The PDK used here is IHP SG13G2 with a modified .lib file: the timing, capacitance and power values were changed, while the .lef, .gds and wire RC files are unchanged. All results below are for the modified .lib, and differ from what the original PDK gives.

## config.mk

```make
export PLATFORM = ihp-sg13g2
export DESIGN_NAME = uart_rx_sampler
export DESIGN_NICKNAME = d
export VERILOG_FILES = /design/src/rtl/uart_rx_pkg.sv /design/src/rtl/uart_bit_sync.sv /design/src/rtl/uart_rx_sampler.sv
export SDC_FILE = /design/constraint.sdc
export NUM_CORES = 1
export LEC_CHECK = 0
export ABC_AREA = 1
export BUFFER_PORTS_ARGS = -buffer_cell sg13g2_buf_2
export CELL_PAD_IN_SITES_DETAIL_PLACEMENT = 0
export CELL_PAD_IN_SITES_GLOBAL_PLACEMENT = 1
export CORE_AREA = 18 18 81 84
export CTS_CLUSTER_DIAMETER = 80
export CTS_CLUSTER_SIZE = 5
export DETAILED_ROUTE_END_ITERATION = 12
export DIE_AREA = 0 0 99 102
export GPL_TIMING_DRIVEN = 0
export LIB_FILES = /design/modified/sg13g2_stdcell_typ_1p20V_25C.lib
export PLACE_DENSITY = 0.7
export SLEW_MARGIN = 20
export SYNTH_ARGS = -nofsm -noshare
export SYNTH_HDL_FRONTEND = slang
export SYNTH_HIERARCHICAL = 1
export SYNTH_SLANG_ARGS = --single-unit
export TNS_END_PERCENT = 20
```

## constraint.sdc

```tcl
create_clock -name CLK -period 3.6 [get_ports CLK]
set_input_delay 0.72 -clock CLK [delete_from_list [all_inputs] [get_ports CLK]]
set_output_delay 0.72 -clock CLK [all_outputs]
set_load 0.005 [all_outputs]
```

## src/rtl/uart_rx_pkg.sv

```systemverilog
// Shared definitions for the UART receive sampler: state encoding,
// default oversampling ratio, mid-bit sample offsets and the
// majority-of-three helper.
package uart_rx_pkg;

  // Sampler states (legacy 2-bit encoding)
  localparam logic [1:0] ST_IDLE      = 2'd0;
  localparam logic [1:0] ST_START_CHK = 2'd1;
  localparam logic [1:0] ST_DATA      = 2'd2;

  // OS_TICK pulses per bit period unless overridden
  localparam int OVERSAMPLE_DEFAULT = 16;

  // Samples are taken at M-SAMPLE_OFS_BEFORE, M and M+SAMPLE_OFS_AFTER,
  // where M is the bit-centre phase OVERSAMPLE/2
  localparam int SAMPLE_OFS_BEFORE = 1;
  localparam int SAMPLE_OFS_AFTER  = 1;

  // Majority of three samples
  function automatic logic maj3(input logic a, input logic b, input logic c);
    return (a & b) | (a & c) | (b & c);
  endfunction

endpackage

```

## src/rtl/uart_bit_sync.sv

```systemverilog
// Generic multi-flop synchroniser for an asynchronous single-bit input.
// Every stage resets to 1 (idle level of UART-style lines), so it can be
// reused for RX, CTS and similar active-low-asserted inputs.
module uart_bit_sync
  import uart_rx_pkg::*;
#(
  parameter int SYNC_STAGES = 2
) (
  input  logic CLK,
  input  logic RST,
  input  logic D,
  output logic Q
);

  logic [SYNC_STAGES-1:0] sync_q;

  // Shift the async input through the flop chain; stage 0 is the capture flop
  always_ff @(posedge CLK) begin
    if (RST) begin
      sync_q <= '1;
    end else begin
      sync_q <= {sync_q[SYNC_STAGES-2:0], D};
    end
  end

  assign Q = sync_q[SYNC_STAGES-1];

endmodule

```

## src/rtl/uart_rx_sampler.sv

```systemverilog
// UART receive front end: synchronises RX_IN, qualifies the start bit and
// majority-votes three mid-bit oversamples per bit.
//
// Optional build macro: UART_RX_NOISE_FLAG_EN adds the NOISE_ERR output,
// which pulses alongside a vote whose three samples disagree.
//
// Output strobe contract: BIT_TICK, START_DET, FALSE_START (and NOISE_ERR)
// are single-CLK pulses with no back-pressure; the consumer must take them
// in the cycle they are high. SAMPLED_BIT is valid in the BIT_TICK cycle
// and held until the next BIT_TICK, or forced to 1 while EN is low.
module uart_rx_sampler
  import uart_rx_pkg::*;
#(
  parameter int OVERSAMPLE  = OVERSAMPLE_DEFAULT,
  parameter int SYNC_STAGES = 2
) (
  input  logic CLK,
  input  logic RST,
  input  logic RX_IN,
  input  logic OS_TICK,
  input  logic EN,
  output logic SAMPLED_BIT,
  output logic BIT_TICK,
  output logic START_DET,
  output logic FALSE_START,
`ifdef UART_RX_NOISE_FLAG_EN
  output logic NOISE_ERR,
`endif
  output logic BUSY
);

  localparam int PW = $clog2(OVERSAMPLE);
  localparam logic [PW-1:0] PH_FIRST = PW'(OVERSAMPLE / 2 - SAMPLE_OFS_BEFORE);
  localparam logic [PW-1:0] PH_MID   = PW'(OVERSAMPLE / 2);
  localparam logic [PW-1:0] PH_LAST  = PW'(OVERSAMPLE / 2 + SAMPLE_OFS_AFTER);
  localparam logic [PW-1:0] PH_MAX   = PW'(OVERSAMPLE - 1);

  logic          rx_s;
  logic [1:0]    state;
  logic [PW-1:0] phase;
  logic [PW-1:0] phase_next;
  logic [1:0]    vote_q;       // [0] = early sample, [1] = centre sample
  logic          vote;
  logic          vote_now;
  logic          sampled_bit_q;
  logic          bit_tick_q;
  logic          start_det_q;
  logic          false_start_q;

  uart_bit_sync #(
    .SYNC_STAGES(SYNC_STAGES)
  ) u_rx_sync (
    .CLK(CLK),
    .RST(RST),
    .D  (RX_IN),
    .Q  (rx_s)
  );

  // Third sample is the live synchronised line on the final sample tick
  assign vote       = maj3(vote_q[0], vote_q[1], rx_s);
  assign vote_now   = OS_TICK && (state != ST_IDLE) && (phase == PH_LAST);
  assign phase_next = (phase == PH_MAX) ? '0 : phase + 1'b1;

  // State and phase: the detecting tick counts as phase 0, so START_CHK
  // begins at phase 1 and the bit grid stays aligned to the start edge
  always_ff @(posedge CLK) begin
    if (RST || !EN) begin
      state <= ST_IDLE;
      phase <= '0;
    end else if (OS_TICK) begin
      case (state)
        ST_IDLE: begin
          if (!rx_s) begin
            state <= ST_START_CHK;
            phase <= PW'(1);
          end
        end
        ST_START_CHK: begin
          if (vote_now && vote) begin
            state <= ST_IDLE;
            phase <= '0;
          end else begin
            phase <= phase_next;
            if (phase == PH_MAX) begin
              state <= ST_DATA;
            end
          end
        end
        ST_DATA: begin
          phase <= phase_next;
        end
        default: begin
          state <= ST_IDLE;
          phase <= '0;
        end
      endcase
    end
  end

  // Capture the early and centre samples of the current bit
  always_ff @(posedge CLK) begin
    if (RST || !EN) begin
      vote_q <= '0;
    end else if (OS_TICK && (state != ST_IDLE)) begin
      if (phase == PH_FIRST) begin
        vote_q[0] <= rx_s;
      end
      if (phase == PH_MID) begin
        vote_q[1] <= rx_s;
      end
    end
  end

  // Registered vote results: one-cycle pulses plus the held data bit
  always_ff @(posedge CLK) begin
    if (RST || !EN) begin
      sampled_bit_q <= 1'b1;
      bit_tick_q    <= 1'b0;
      start_det_q   <= 1'b0;
      false_start_q <= 1'b0;
    end else begin
      bit_tick_q    <= 1'b0;
      start_det_q   <= 1'b0;
      false_start_q <= 1'b0;
      if (vote_now) begin
        case (state)
          ST_START_CHK: begin
            if (vote) begin
              false_start_q <= 1'b1;
            end else begin
              start_det_q <= 1'b1;
            end
          end
          ST_DATA: begin
            bit_tick_q    <= 1'b1;
            sampled_bit_q <= vote;
          end
          default: begin
            bit_tick_q <= 1'b0;
          end
        endcase
      end
    end
  end

`ifdef UART_RX_NOISE_FLAG_EN
  logic noise_q;
  logic unanimous;

  assign unanimous = (vote_q[0] == vote_q[1]) && (vote_q[1] == rx_s);

  // Flag any vote whose three samples disagree, in step with its pulse
  always_ff @(posedge CLK) begin
    if (RST || !EN) begin
      noise_q <= 1'b0;
    end else begin
      noise_q <= vote_now && !unanimous;
    end
  end

  assign NOISE_ERR = noise_q;
`endif

  assign SAMPLED_BIT = sampled_bit_q;
  assign BIT_TICK    = bit_tick_q;
  assign START_DET   = start_det_q;
  assign FALSE_START = false_start_q;
  assign BUSY        = (state != ST_IDLE);

endmodule
```

## ihp-sg13g2_excerpts/config.mk

```make
# Excerpt of ihp-sg13g2/config.mk
# A value set with ?= is a default, which the design's own settings replace.
export DONT_USE_CELLS += \
sg13g2_lgcp_1 \
sg13g2_sighold \
sg13g2_slgcp_1 \
sg13g2_dfrbp_2
export MIN_ROUTING_LAYER    ?= Metal2
export MAX_ROUTING_LAYER    ?= Metal5
```

## ihp-sg13g2_excerpts/tech.lef

```lef
# Excerpt of ihp-sg13g2/lef/sg13g2_tech.lef
LAYER Metal2
  TYPE ROUTING ;
  DIRECTION VERTICAL ;
  PITCH 0.48 ;
  WIDTH 0.20 ;
END Metal2
LAYER Metal3
  TYPE ROUTING ;
  DIRECTION HORIZONTAL ;
  PITCH 0.42 ;
  WIDTH 0.20 ;
END Metal3
LAYER Metal4
  TYPE ROUTING ;
  DIRECTION VERTICAL ;
  PITCH 0.48 ;
  WIDTH 0.20 ;
END Metal4
LAYER Metal5
  TYPE ROUTING ;
  DIRECTION HORIZONTAL ;
  PITCH 0.42 ;
  WIDTH 0.20 ;
END Metal5
# Excerpt of ihp-sg13g2/lef/sg13g2_stdcell.lef
SITE CoreSite
  CLASS CORE ;
  SIZE 0.48 BY 3.78 ;
END CoreSite
```

## ihp-sg13g2_excerpts/setRC.tcl

```tcl
# Excerpt of ihp-sg13g2/setRC.tcl
# kohm/um and pF/um, for estimates until the routed wires are extracted.
set_layer_rc -layer Metal2 -resistance 2.53519E-03 -capacitance 1.69121E-04
set_layer_rc -layer Metal3 -resistance 1.54329E-03 -capacitance 1.82832E-04
set_layer_rc -layer Metal4 -resistance 6.31424E-04 -capacitance 1.66454E-04
set_layer_rc -layer Metal5 -resistance 6.84051E-04 -capacitance 8.57431E-05
set_wire_rc -signal -resistance 2.07259E-03 -capacitance 1.73072E-04
set_wire_rc -clock -resistance 2.48603E-03 -capacitance 1.44812E-04
```

## ihp-sg13g2_excerpts/modified/cells.lib

```liberty
/* modified .lib (not the original values) */
/* An excerpt, not the whole library; the values are the modified ones that the flow read. It holds,
   for a selection of cell families, the type with the most total area after synthesis. Some cells
   of the worst setup path after layout are included. Some of that path's arcs have their delay
   table, with only the index points near the path's slews and loads. Of an arc's conditions, only
   those that set its delay on the path are kept. Further tables are examples, with their first few
   index points only. Other cells, attributes and tables are omitted. */
/* /design/modified/sg13g2_stdcell_typ_1p20V_25C.lib (modified) */
library (sg13g2_stdcell_typ_1p20V_25C) {
  delay_model : table_lookup;
  capacitive_load_unit (1,pf);
  leakage_power_unit : "1pW";
  time_unit : "1ns";
  voltage_unit : "1V";
  input_threshold_pct_fall : 50;
  input_threshold_pct_rise : 50;
  nom_voltage : 1.2;
  output_threshold_pct_fall : 50;
  output_threshold_pct_rise : 50;
  slew_lower_threshold_pct_fall : 20;
  slew_lower_threshold_pct_rise : 20;
  slew_upper_threshold_pct_fall : 80;
  slew_upper_threshold_pct_rise : 80;
  power_lut_template (POWER_7x7ds1) {
    variable_1 : input_transition_time;
    variable_2 : total_output_net_capacitance;
  }
  lu_table_template (TIMING_DELAY_7x7ds1) {
    variable_1 : input_net_transition;
    variable_2 : total_output_net_capacitance;
  }
  power_lut_template (passive_POWER_7x1ds1) {
    variable_1 : input_transition_time;
  }
  cell (sg13g2_a21oi_1) {
    area : 9.072;
    cell_leakage_power : 244.981;
    pin (Y) {
      direction : "output";
      function : "!((A1*A2)+B1)";
      max_capacitance : 0.3;
      internal_power () {
        related_pin : "B1";
        rise_power (POWER_7x7ds1) {
          index_1 ("0.0186, 0.0966, 0.174");
          index_2 ("0.001, 0.0234, 0.039");
          values ( \
            "0.00357174, 0.00428438, 0.00421864", \
            "0.00347707, 0.00388802, 0.00396451", \
            "0.00372234, 0.0037661, 0.00386087" \
          );
        }
      }
    }
    pin (A1) {
      direction : "input";
      capacitance : 0.00331531;
      rise_capacitance : 0.00328451;
      fall_capacitance : 0.00334611;
    }
    pin (A2) {
      direction : "input";
      capacitance : 0.00335444;
      rise_capacitance : 0.0034054;
      fall_capacitance : 0.00330348;
    }
    pin (B1) {
      direction : "input";
      capacitance : 0.00316612;
      rise_capacitance : 0.00324368;
      fall_capacitance : 0.00308857;
    }
  }
  cell (sg13g2_a21oi_2) {
    area : 14.5152;
    pin (Y) {
      direction : "output";
      function : "!((A1*A2)+B1)";
      max_capacitance : 0.6;
      timing () {
        related_pin : "B1";
        timing_sense : negative_unate;
        timing_type : combinational;
        when : "(A1 * !A2)";
        cell_rise (TIMING_DELAY_7x7ds1) {
          index_1 ("0.0186, 0.0966, 0.174");
          index_2 ("0.001, 0.0468");
          values ( \
            "0.0470331, 0.207322", \
            "0.0772835, 0.248548", \
            "0.0949676, 0.288212" \
          );
        }
        cell_fall (TIMING_DELAY_7x7ds1) {
          index_1 ("0.0186, 0.0966, 0.174, 0.3294");
          index_2 ("0.001, 0.0468");
          values ( \
            "0.0234475, 0.0864745", \
            "0.046171, 0.140386", \
            "0.0582589, 0.180627", \
            "0.0728698, 0.240813" \
          );
        }
      }
    }
    pin (A1) {
      direction : "input";
      capacitance : 0.00639434;
      rise_capacitance : 0.00633392;
      fall_capacitance : 0.00645476;
    }
    pin (A2) {
      direction : "input";
      capacitance : 0.00668831;
      rise_capacitance : 0.0067885;
      fall_capacitance : 0.00658812;
    }
    pin (B1) {
      direction : "input";
      capacitance : 0.00620412;
      rise_capacitance : 0.00635982;
      fall_capacitance : 0.00604842;
    }
  }
  cell (sg13g2_a221oi_1) {
    area : 14.5152;
    pin (Y) {
      direction : "output";
      function : "!((A1*A2)+(B1*B2)+C1)";
      max_capacitance : 0.3;
      timing () {
        related_pin : "A1";
        timing_sense : negative_unate;
        timing_type : combinational;
        when : "(A2 * B1 * !B2 * !C1)";
        cell_rise (TIMING_DELAY_7x7ds1) {
          index_1 ("0.0966, 0.174");
          index_2 ("0.001, 0.0234");
          values ( \
            "0.15811, 0.395226", \
            "0.181129, 0.422081" \
          );
        }
      }
    }
    pin (A1) {
      direction : "input";
      capacitance : 0.00326321;
      rise_capacitance : 0.00323537;
      fall_capacitance : 0.00329104;
    }
    pin (A2) {
      direction : "input";
      capacitance : 0.00330272;
      rise_capacitance : 0.00335584;
      fall_capacitance : 0.00324961;
    }
    pin (B1) {
      direction : "input";
      capacitance : 0.00321698;
      rise_capacitance : 0.00320783;
      fall_capacitance : 0.00322614;
    }
    pin (B2) {
      direction : "input";
      capacitance : 0.00332265;
      rise_capacitance : 0.00339378;
      fall_capacitance : 0.00325153;
    }
    pin (C1) {
      direction : "input";
      capacitance : 0.00314149;
      rise_capacitance : 0.00322671;
      fall_capacitance : 0.00305627;
    }
  }
  cell (sg13g2_buf_2) {
    area : 9.072;
    pin (X) {
      direction : "output";
      function : "A";
      max_capacitance : 0.6;
      timing () {
        related_pin : "A";
        timing_sense : positive_unate;
        timing_type : combinational;
        cell_rise (TIMING_DELAY_7x7ds1) {
          index_1 ("0.0186, 0.0966, 0.174");
          index_2 ("0.001, 0.0468");
          values ( \
            "0.0633572, 0.142608", \
            "0.105664, 0.186137", \
            "0.133038, 0.215185" \
          );
        }
      }
    }
    pin (A) {
      direction : "input";
      capacitance : 0.00290738;
      rise_capacitance : 0.00295593;
      fall_capacitance : 0.00285883;
    }
  }
  cell (sg13g2_dfrbpq_1) {
    area : 48.9888;
    cell_leakage_power : 898.508;
    pin (Q) {
      direction : "output";
      function : "IQ";
      max_capacitance : 0.3;
      timing () {
        related_pin : "CLK";
        timing_sense : non_unate;
        timing_type : rising_edge;
        cell_rise (TIMING_DELAY_7x7ds1) {
          index_1 ("0.0186, 0.0966");
          index_2 ("0.001, 0.0234");
          values ( \
            "0.200079, 0.283592", \
            "0.24817, 0.332419" \
          );
        }
      }
    }
    pin (CLK) {
      direction : "input";
      capacitance : 0.00224344;
      rise_capacitance : 0.00240517;
      fall_capacitance : 0.00205475;
      internal_power () {
        rise_power (passive_POWER_7x1ds1) {
          index_1 ("0.0186, 0.0966");
          values ( \
            "0.0100526, 0.00970106" \
          );
        }
      }
    }
    pin (D) {
      direction : "input";
      capacitance : 0.00114989;
      rise_capacitance : 0.00114172;
      fall_capacitance : 0.00115807;
    }
    pin (RESET_B) {
      direction : "input";
      capacitance : 0.00412019;
      rise_capacitance : 0.00412824;
      fall_capacitance : 0.00411349;
    }
    ff (IQ,IQN) {
      clear : "RESET_B'";
      clocked_on : "CLK";
      next_state : "D";
    }
  }
  cell (sg13g2_inv_1) {
    area : 5.4432;
    pin (Y) {
      direction : "output";
      function : "!(A)";
      max_capacitance : 0.3;
      timing () {
        related_pin : "A";
        timing_sense : negative_unate;
        timing_type : combinational;
        cell_fall (TIMING_DELAY_7x7ds1) {
          index_1 ("0.0186, 0.0966");
          index_2 ("0.001, 0.0234");
          values ( \
            "0.0298257, 0.108222", \
            "0.0595263, 0.176775" \
          );
        }
      }
    }
    pin (A) {
      direction : "input";
      capacitance : 0.00215059;
      rise_capacitance : 0.0021894;
      fall_capacitance : 0.00211178;
    }
  }
  cell (sg13g2_inv_4) {
    area : 10.8864;
    cell_leakage_power : 539.045;
    pin (Y) {
      direction : "output";
      function : "!(A)";
      max_capacitance : 1.2;
      internal_power () {
        related_pin : "A";
        rise_power (POWER_7x7ds1) {
          index_1 ("0.0186, 0.0966");
          index_2 ("0.001, 0.0936, 0.156");
          values ( \
            "0.00845132, 0.0123595, 0.0118599", \
            "0.00904391, 0.010302, 0.0108711" \
          );
        }
      }
    }
    pin (A) {
      direction : "input";
      capacitance : 0.00841583;
      rise_capacitance : 0.00856673;
      fall_capacitance : 0.00826485;
    }
  }
  cell (sg13g2_nand2_1) {
    area : 7.2576;
    pin (Y) {
      direction : "output";
      function : "!(A*B)";
      max_capacitance : 0.3;
      timing () {
        related_pin : "A";
        timing_sense : negative_unate;
        timing_type : combinational;
        cell_fall (TIMING_DELAY_7x7ds1) {
          index_1 ("0.174, 0.3294");
          index_2 ("0.001, 0.0234");
          values ( \
            "0.111156, 0.340025", \
            "0.140834, 0.434592" \
          );
        }
      }
    }
    pin (A) {
      direction : "input";
      capacitance : 0.00271277;
      rise_capacitance : 0.00275198;
      fall_capacitance : 0.00267357;
    }
    pin (B) {
      direction : "input";
      capacitance : 0.00279943;
      rise_capacitance : 0.00291027;
      fall_capacitance : 0.00268859;
    }
  }
  cell (sg13g2_nand2_2) {
    area : 10.8864;
    cell_leakage_power : 256.952;
    pin (Y) {
      direction : "output";
      function : "!(A*B)";
      max_capacitance : 0.6;
    }
    pin (A) {
      direction : "input";
      capacitance : 0.00525612;
      rise_capacitance : 0.00534317;
      fall_capacitance : 0.00516909;
    }
    pin (B) {
      direction : "input";
      capacitance : 0.00537034;
      rise_capacitance : 0.00559517;
      fall_capacitance : 0.00514551;
    }
  }
  cell (sg13g2_nor2_1) {
    area : 7.2576;
    cell_leakage_power : 199.016;
    pin (Y) {
      direction : "output";
      function : "!(A+B)";
      max_capacitance : 0.3;
      timing () {
        related_pin : "B";
        timing_sense : negative_unate;
        timing_type : combinational;
        cell_rise (TIMING_DELAY_7x7ds1) {
          index_1 ("0.0186, 0.0966, 0.174");
          index_2 ("0.001, 0.0234");
          values ( \
            "0.0620265, 0.293797", \
            "0.102057, 0.355579", \
            "0.12368, 0.413786" \
          );
        }
      }
    }
    pin (A) {
      direction : "input";
      capacitance : 0.00319271;
      rise_capacitance : 0.00316279;
      fall_capacitance : 0.00322264;
    }
    pin (B) {
      direction : "input";
      capacitance : 0.00306501;
      rise_capacitance : 0.00314241;
      fall_capacitance : 0.00298761;
    }
  }
  cell (sg13g2_o21ai_1) {
    area : 9.072;
    cell_leakage_power : 290.006;
    pin (Y) {
      direction : "output";
      function : "!((A1+A2)*B1)";
      max_capacitance : 0.3;
      timing () {
        related_pin : "A1";
        timing_sense : negative_unate;
        timing_type : combinational;
        cell_rise (TIMING_DELAY_7x7ds1) {
          index_1 ("0.0186, 0.0966, 0.174");
          index_2 ("0.001, 0.0234, 0.039");
          values ( \
            "0.104941, 0.351094, 0.519645", \
            "0.149697, 0.40197, 0.570965", \
            "0.178798, 0.445511, 0.615124" \
          );
        }
      }
    }
    pin (A1) {
      direction : "input";
      capacitance : 0.00377614;
      rise_capacitance : 0.00387988;
      fall_capacitance : 0.00367239;
    }
    pin (A2) {
      direction : "input";
      capacitance : 0.00374147;
      rise_capacitance : 0.00395084;
      fall_capacitance : 0.0035321;
    }
    pin (B1) {
      direction : "input";
      capacitance : 0.00359479;
      rise_capacitance : 0.00369557;
      fall_capacitance : 0.003494;
    }
  }
  cell (sg13g2_tiehi) {
    area : 7.2576;
    cell_leakage_power : 105.1;
    pin (L_HI) {
      direction : "output";
      function : "1";
    }
  }
}
```

# results with the modified .lib
Use of the excerpt's cells after synthesis --
Cells by type:
- dfrbpq_1 | number 14, area 685.8 um^2
- a21oi_1 | number 14, area 127.0 um^2
- inv_4 | number 8, area 87.1 um^2
- nand2_2 | number 7, area 76.2 um^2
- inv_1 | number 12, area 65.3 um^2
- nor2_1 | number 8, area 58.1 um^2
- nand2_1 | number 7, area 50.8 um^2
- a21oi_2 | number 2, area 29.0 um^2
- o21ai_1 | number 3, area 27.2 um^2
- a221oi_1 | number 1, area 14.5 um^2
- tiehi | number 2, area 14.5 um^2
- types not in the excerpt (10) | number 20, area 195.9 um^2
- all cells | number 98, area 1431.5 um^2

Cell delays on the worst setup path of the routed design --
Extracted parasitics: loads include the wires, and delays are computed at the effective capacitance, not at the whole load.
Launch: path type in2reg, input arrival 0.7200 ns
Arcs:
- buf_2 | arc A to X, edges rise to rise, wire delay to the input 0.0000 ns, slew at the input 0.0001 ns, load capacitance 0.0109 pF, cell delay 0.0703 ns
- inv_1 | arc A to Y, edges rise to fall, wire delay to the input 0.0001 ns, slew at the input 0.0364 ns, load capacitance 0.0067 pF, cell delay 0.0586 ns
- a21oi_2 | arc B1 to Y, edges fall to rise, wire delay to the input 0.0000 ns, slew at the input 0.0436 ns, load capacitance 0.0229 pF, cell delay 0.1348 ns
- a21oi_2 | arc B1 to Y, edges rise to fall, wire delay to the input 0.0002 ns, slew at the input 0.1382 ns, load capacitance 0.0300 pF, cell delay 0.1213 ns
- nor2_1 | arc B to Y, edges fall to rise, wire delay to the input 0.0003 ns, slew at the input 0.1261 ns, load capacitance 0.0114 pF, cell delay 0.2348 ns
- nand2_1 | arc A to Y, edges rise to fall, wire delay to the input 0.0001 ns, slew at the input 0.2148 ns, load capacitance 0.0042 pF, cell delay 0.1539 ns
- a221oi_1 | arc A1 to Y, edges fall to rise, wire delay to the input 0.0000 ns, slew at the input 0.1165 ns, load capacitance 0.0038 pF, cell delay 0.1934 ns
End of the path: arrival time 1.6880 ns, required time 3.6087 ns, slack 1.9207 ns

# results with the modified .lib
==> results.json <==
{
  "syn_avg_cell_area_um2": 14.6,
  "htreeDepth": 1,
  "routed_wl_um": 2000,
  "yosysSeqAreaShare_pct": 47.9,
  "cts_resized": 0,
  "p_comb_share_pct": 4.8,
  "syn_area_mm2": 0.00143,
  "yosys_register_bits": 14,
  "critPathBufInv": 2,
  "fp-row-count": 17,
  "final_area_mm2": 0.00163,
  "dieHeight_um": 102,
  "grt_pass1_wl_um": 3470,
  "port_buffers": 9,
  "fmax_mhz": 595,
  "reg2reg_to": "state[1]",
  "ir_worst_vdd_mv": 1.36,
  "first_pass_iters": 4,
  "period_share_pct": 46.6,
  "worstMarginPinSlew_ns": 0.277,
  "grt_antenna_before_repair": 0,
  "hold_path.class": "flop to flop",
  "cpMostUsedCell": "a21oi_2",
  "initial_core_util_pct": 35.7,
  "pwr_density_cell_mw_per_mm2": 149,
  "grt_pass1_vias": 624,
  "fin_crit_ns": 1.68,
  "overflow": 0,
  "synth_cell_types": 21,
  "critical_path_depth": 7,
  "cts_buffers": 3,
  "taps": 0,
  "ys_warn_count": 4,
  "wl_per_cell_um": 16.4,
  "finalSetupViolations": 0,
  "crit_arrival_ns": 1.69,
  "die_w_um": 99,
  "max_stage_delay_ns": 0.23,
  "cts-root-buf": "buf_2",
  "p_seq_share_pct": 77.3,
  "grt_max_degree": 8,
  "internal_power_w": 0.000207,
  "drv_fanout": 0,
  "min_to": "u_rx_sync/sync_q[1]",
  "core-area_mm2": 0.00401,
  "synth_ff_type": "dfrbpq_1",
  "relSlewSlack_pct": 88.9,
  "leakagePower_nw": 278,
  "cts_tree": "built",
  "drtIter0Drc": 67,
  "fin_cells": 122,
  "antenna_cells": 0,
  "drive_gt1_share_pct": 32.8,
  "crit_type": "primary input to flop",
  "postPlaceCellArea_mm2": 0.00160,
  "clock-sinks": 14,
  "fin_nets": 129,
  "grt_use_total_pct": 3.17,
  "hold_buffers": 0,
  "drv_cap": 0,
  "worst-r2r-setup-slack_ns": 2.17,
  "hp-start": "u_rx_sync/sync_q[0]",
  "critPathSlowestCell": "nor2_1",
  "ant_nets": 0,
  "status": "finished, final reports clean",
  "via_per_inst": 4.90,
  "rsz0062_at_grt": "no",
  "skew_ns": 0.000499,
  "cts_setup_buffers": 0,
  "fin_tns_setup_ns": 0,
  "via_count": 598,
  "place_hpwl_um": 1630,
  "switching_share_pct": 14.6,
  "drc": 0,
  "reg2reg_depth": 6,
  "clkTransAtPathRegs_ns": 0.08,
  "slew_violations": 0,
  "crit_fanout": 6,
  "cp.required_ns": 3.61,
  "synthCells": 98,
  "cts.path.max_buffers": 2,
  "wl_metal4_um": 7,
  "wl_metal3_um": 878,
  "place_congestion": 0.451,
  "top_layer": "Metal4",
  "final-hold-violation-count": 0,
  "pre_cts_slack_ns": 1.70,
  "path_delay_family": "compound AO/OA/AOI/OAI gates",
  "dp_cells": 119,
  "area_delta_synth_final_pct": 13.7,
  "clock_latency_ns": 0.19,
  "worst_slack_ns": 1.92,
  "p_switching_w": 0.0000354,
  "pin_count": 10,
  "endpoint_kind": "flop",
  "whs_path_depth": 2,
  "fillers": 267,
  "die_area_mm2": 0.0101,
  "start_kind": "primary input",
  "fin_util_pct": 40.6,
  "wl_metal2_um": 1120,
  "reg2reg_from": "phase[0]",
  "path_cells": "buf_2 > inv_1 > a21oi_2 > a21oi_2 > nor2_1 > nand2_1 > a221oi_1",
  "p_clk_share_pct": 17.9
}
==> flip-flops by register name, summed over array words and instances (netlist names) <==
signal,count
u_rx_sync/sync_q,2
START_DET,1
BIT_TICK,1
vote_q,2
phase,4
SAMPLED_BIT,1
state,2
FALSE_START,1
==> power by group through the flow <==
stage | registers [W] | logic (W) | clock network, W
floorplan | 0.000192 | 0.00000841 | 0
global placement | 0.000192 | 0.0000116 | 0
detailed placement | 0.000192 | 0.0000117 | 0
CTS | 0.000187 | 0.0000117 | 0.0000468
global route | 0.000187 | 0.0000134 | 0.0000524
finish | 0.000188 | 0.0000117 | 0.0000435
==> stage by stage <==
stage / hold WS (ns) / total power, W
2_1_floorplan: 0.360 / 0.000200
3_3_place_gp: 0.367 / 0.000204
3_5_place_dp: 0.370 / 0.000204
4_1_cts: 0.401 / 0.000246
5_1_grt: 0.420 / 0.000253
6_report: 0.396 / 0.000243
==> cell usage after synthesis (all sizes together) (2+ instances only) <==
library cell  count  area share (%)
nor2             12             7.1
nand2            14             8.9
a21oi            16              11
inv              25              13
o21ai             3             1.9
tiehi             2             1.0
dfrbpq           14              48
nand2b            5             3.5
==> cell usage in the layout (no fill, tap or decap), types with 2 or more instances in the layout <==
cell type and n:
buf_2 12, a21oi_1 14, inv_4 8, nand2_1 7, inv_1 12, dfrbpq_1 14, a21oi_2 2, o21ai_1 3
nor2_1 8, nand2_2 7, nand2b_1 4, inv_2 5, nor2_2 4, tiehi 14
==> area by class of cell <==
type / count / area, µm² / area share [%]
Multi-Input combinational cell: 57 / 543 / 33.3
Timing Repair Buffer: 9 / 81.6 / 5.02
Sequential cell: 14 / 686 / 42.1
Inverter: 25 / 189 / 11.6
Tie cell: 14 / 102 / 6.24
Clock buffer: 3 / 27.2 / 1.67
==> cell families (layout without fill, tap and decap cells) <==
group,count (synthesis),after routing,share of synthesized area (%)
simple gates,36,36,23.3
buf+inv,25,37,13.2
compound gates,21,21,14.6
flops,14,14,47.9
other cells,2,14,1.01
==> layer usage <==
metal	up-vias	GRT usage (%)
Metal3	2	4.94
Metal2	249	8.04
Metal1	347	-
Metal4	0	0
Metal5	-	0
==> how the worst max path moves through the flow <==
stage / end / startpoint / slack (ns)
finish: state[1] / OS_TICK / 1.92
global placement: state[1] / OS_TICK / 1.70
global route: phase[3] / OS_TICK / 1.80
detailed placement: SAMPLED_BIT / EN / 1.70
floorplan: SAMPLED_BIT / OS_TICK / 1.92
CTS: state[1] / OS_TICK / 1.92
==> tightest hold or removal path: stages, from the launching register on <==
cell,delay [ns]
dfrbpq_1,0.26
inv_4,0.04
nand2_2,0.06
Power figures use the tool's default switching activity.
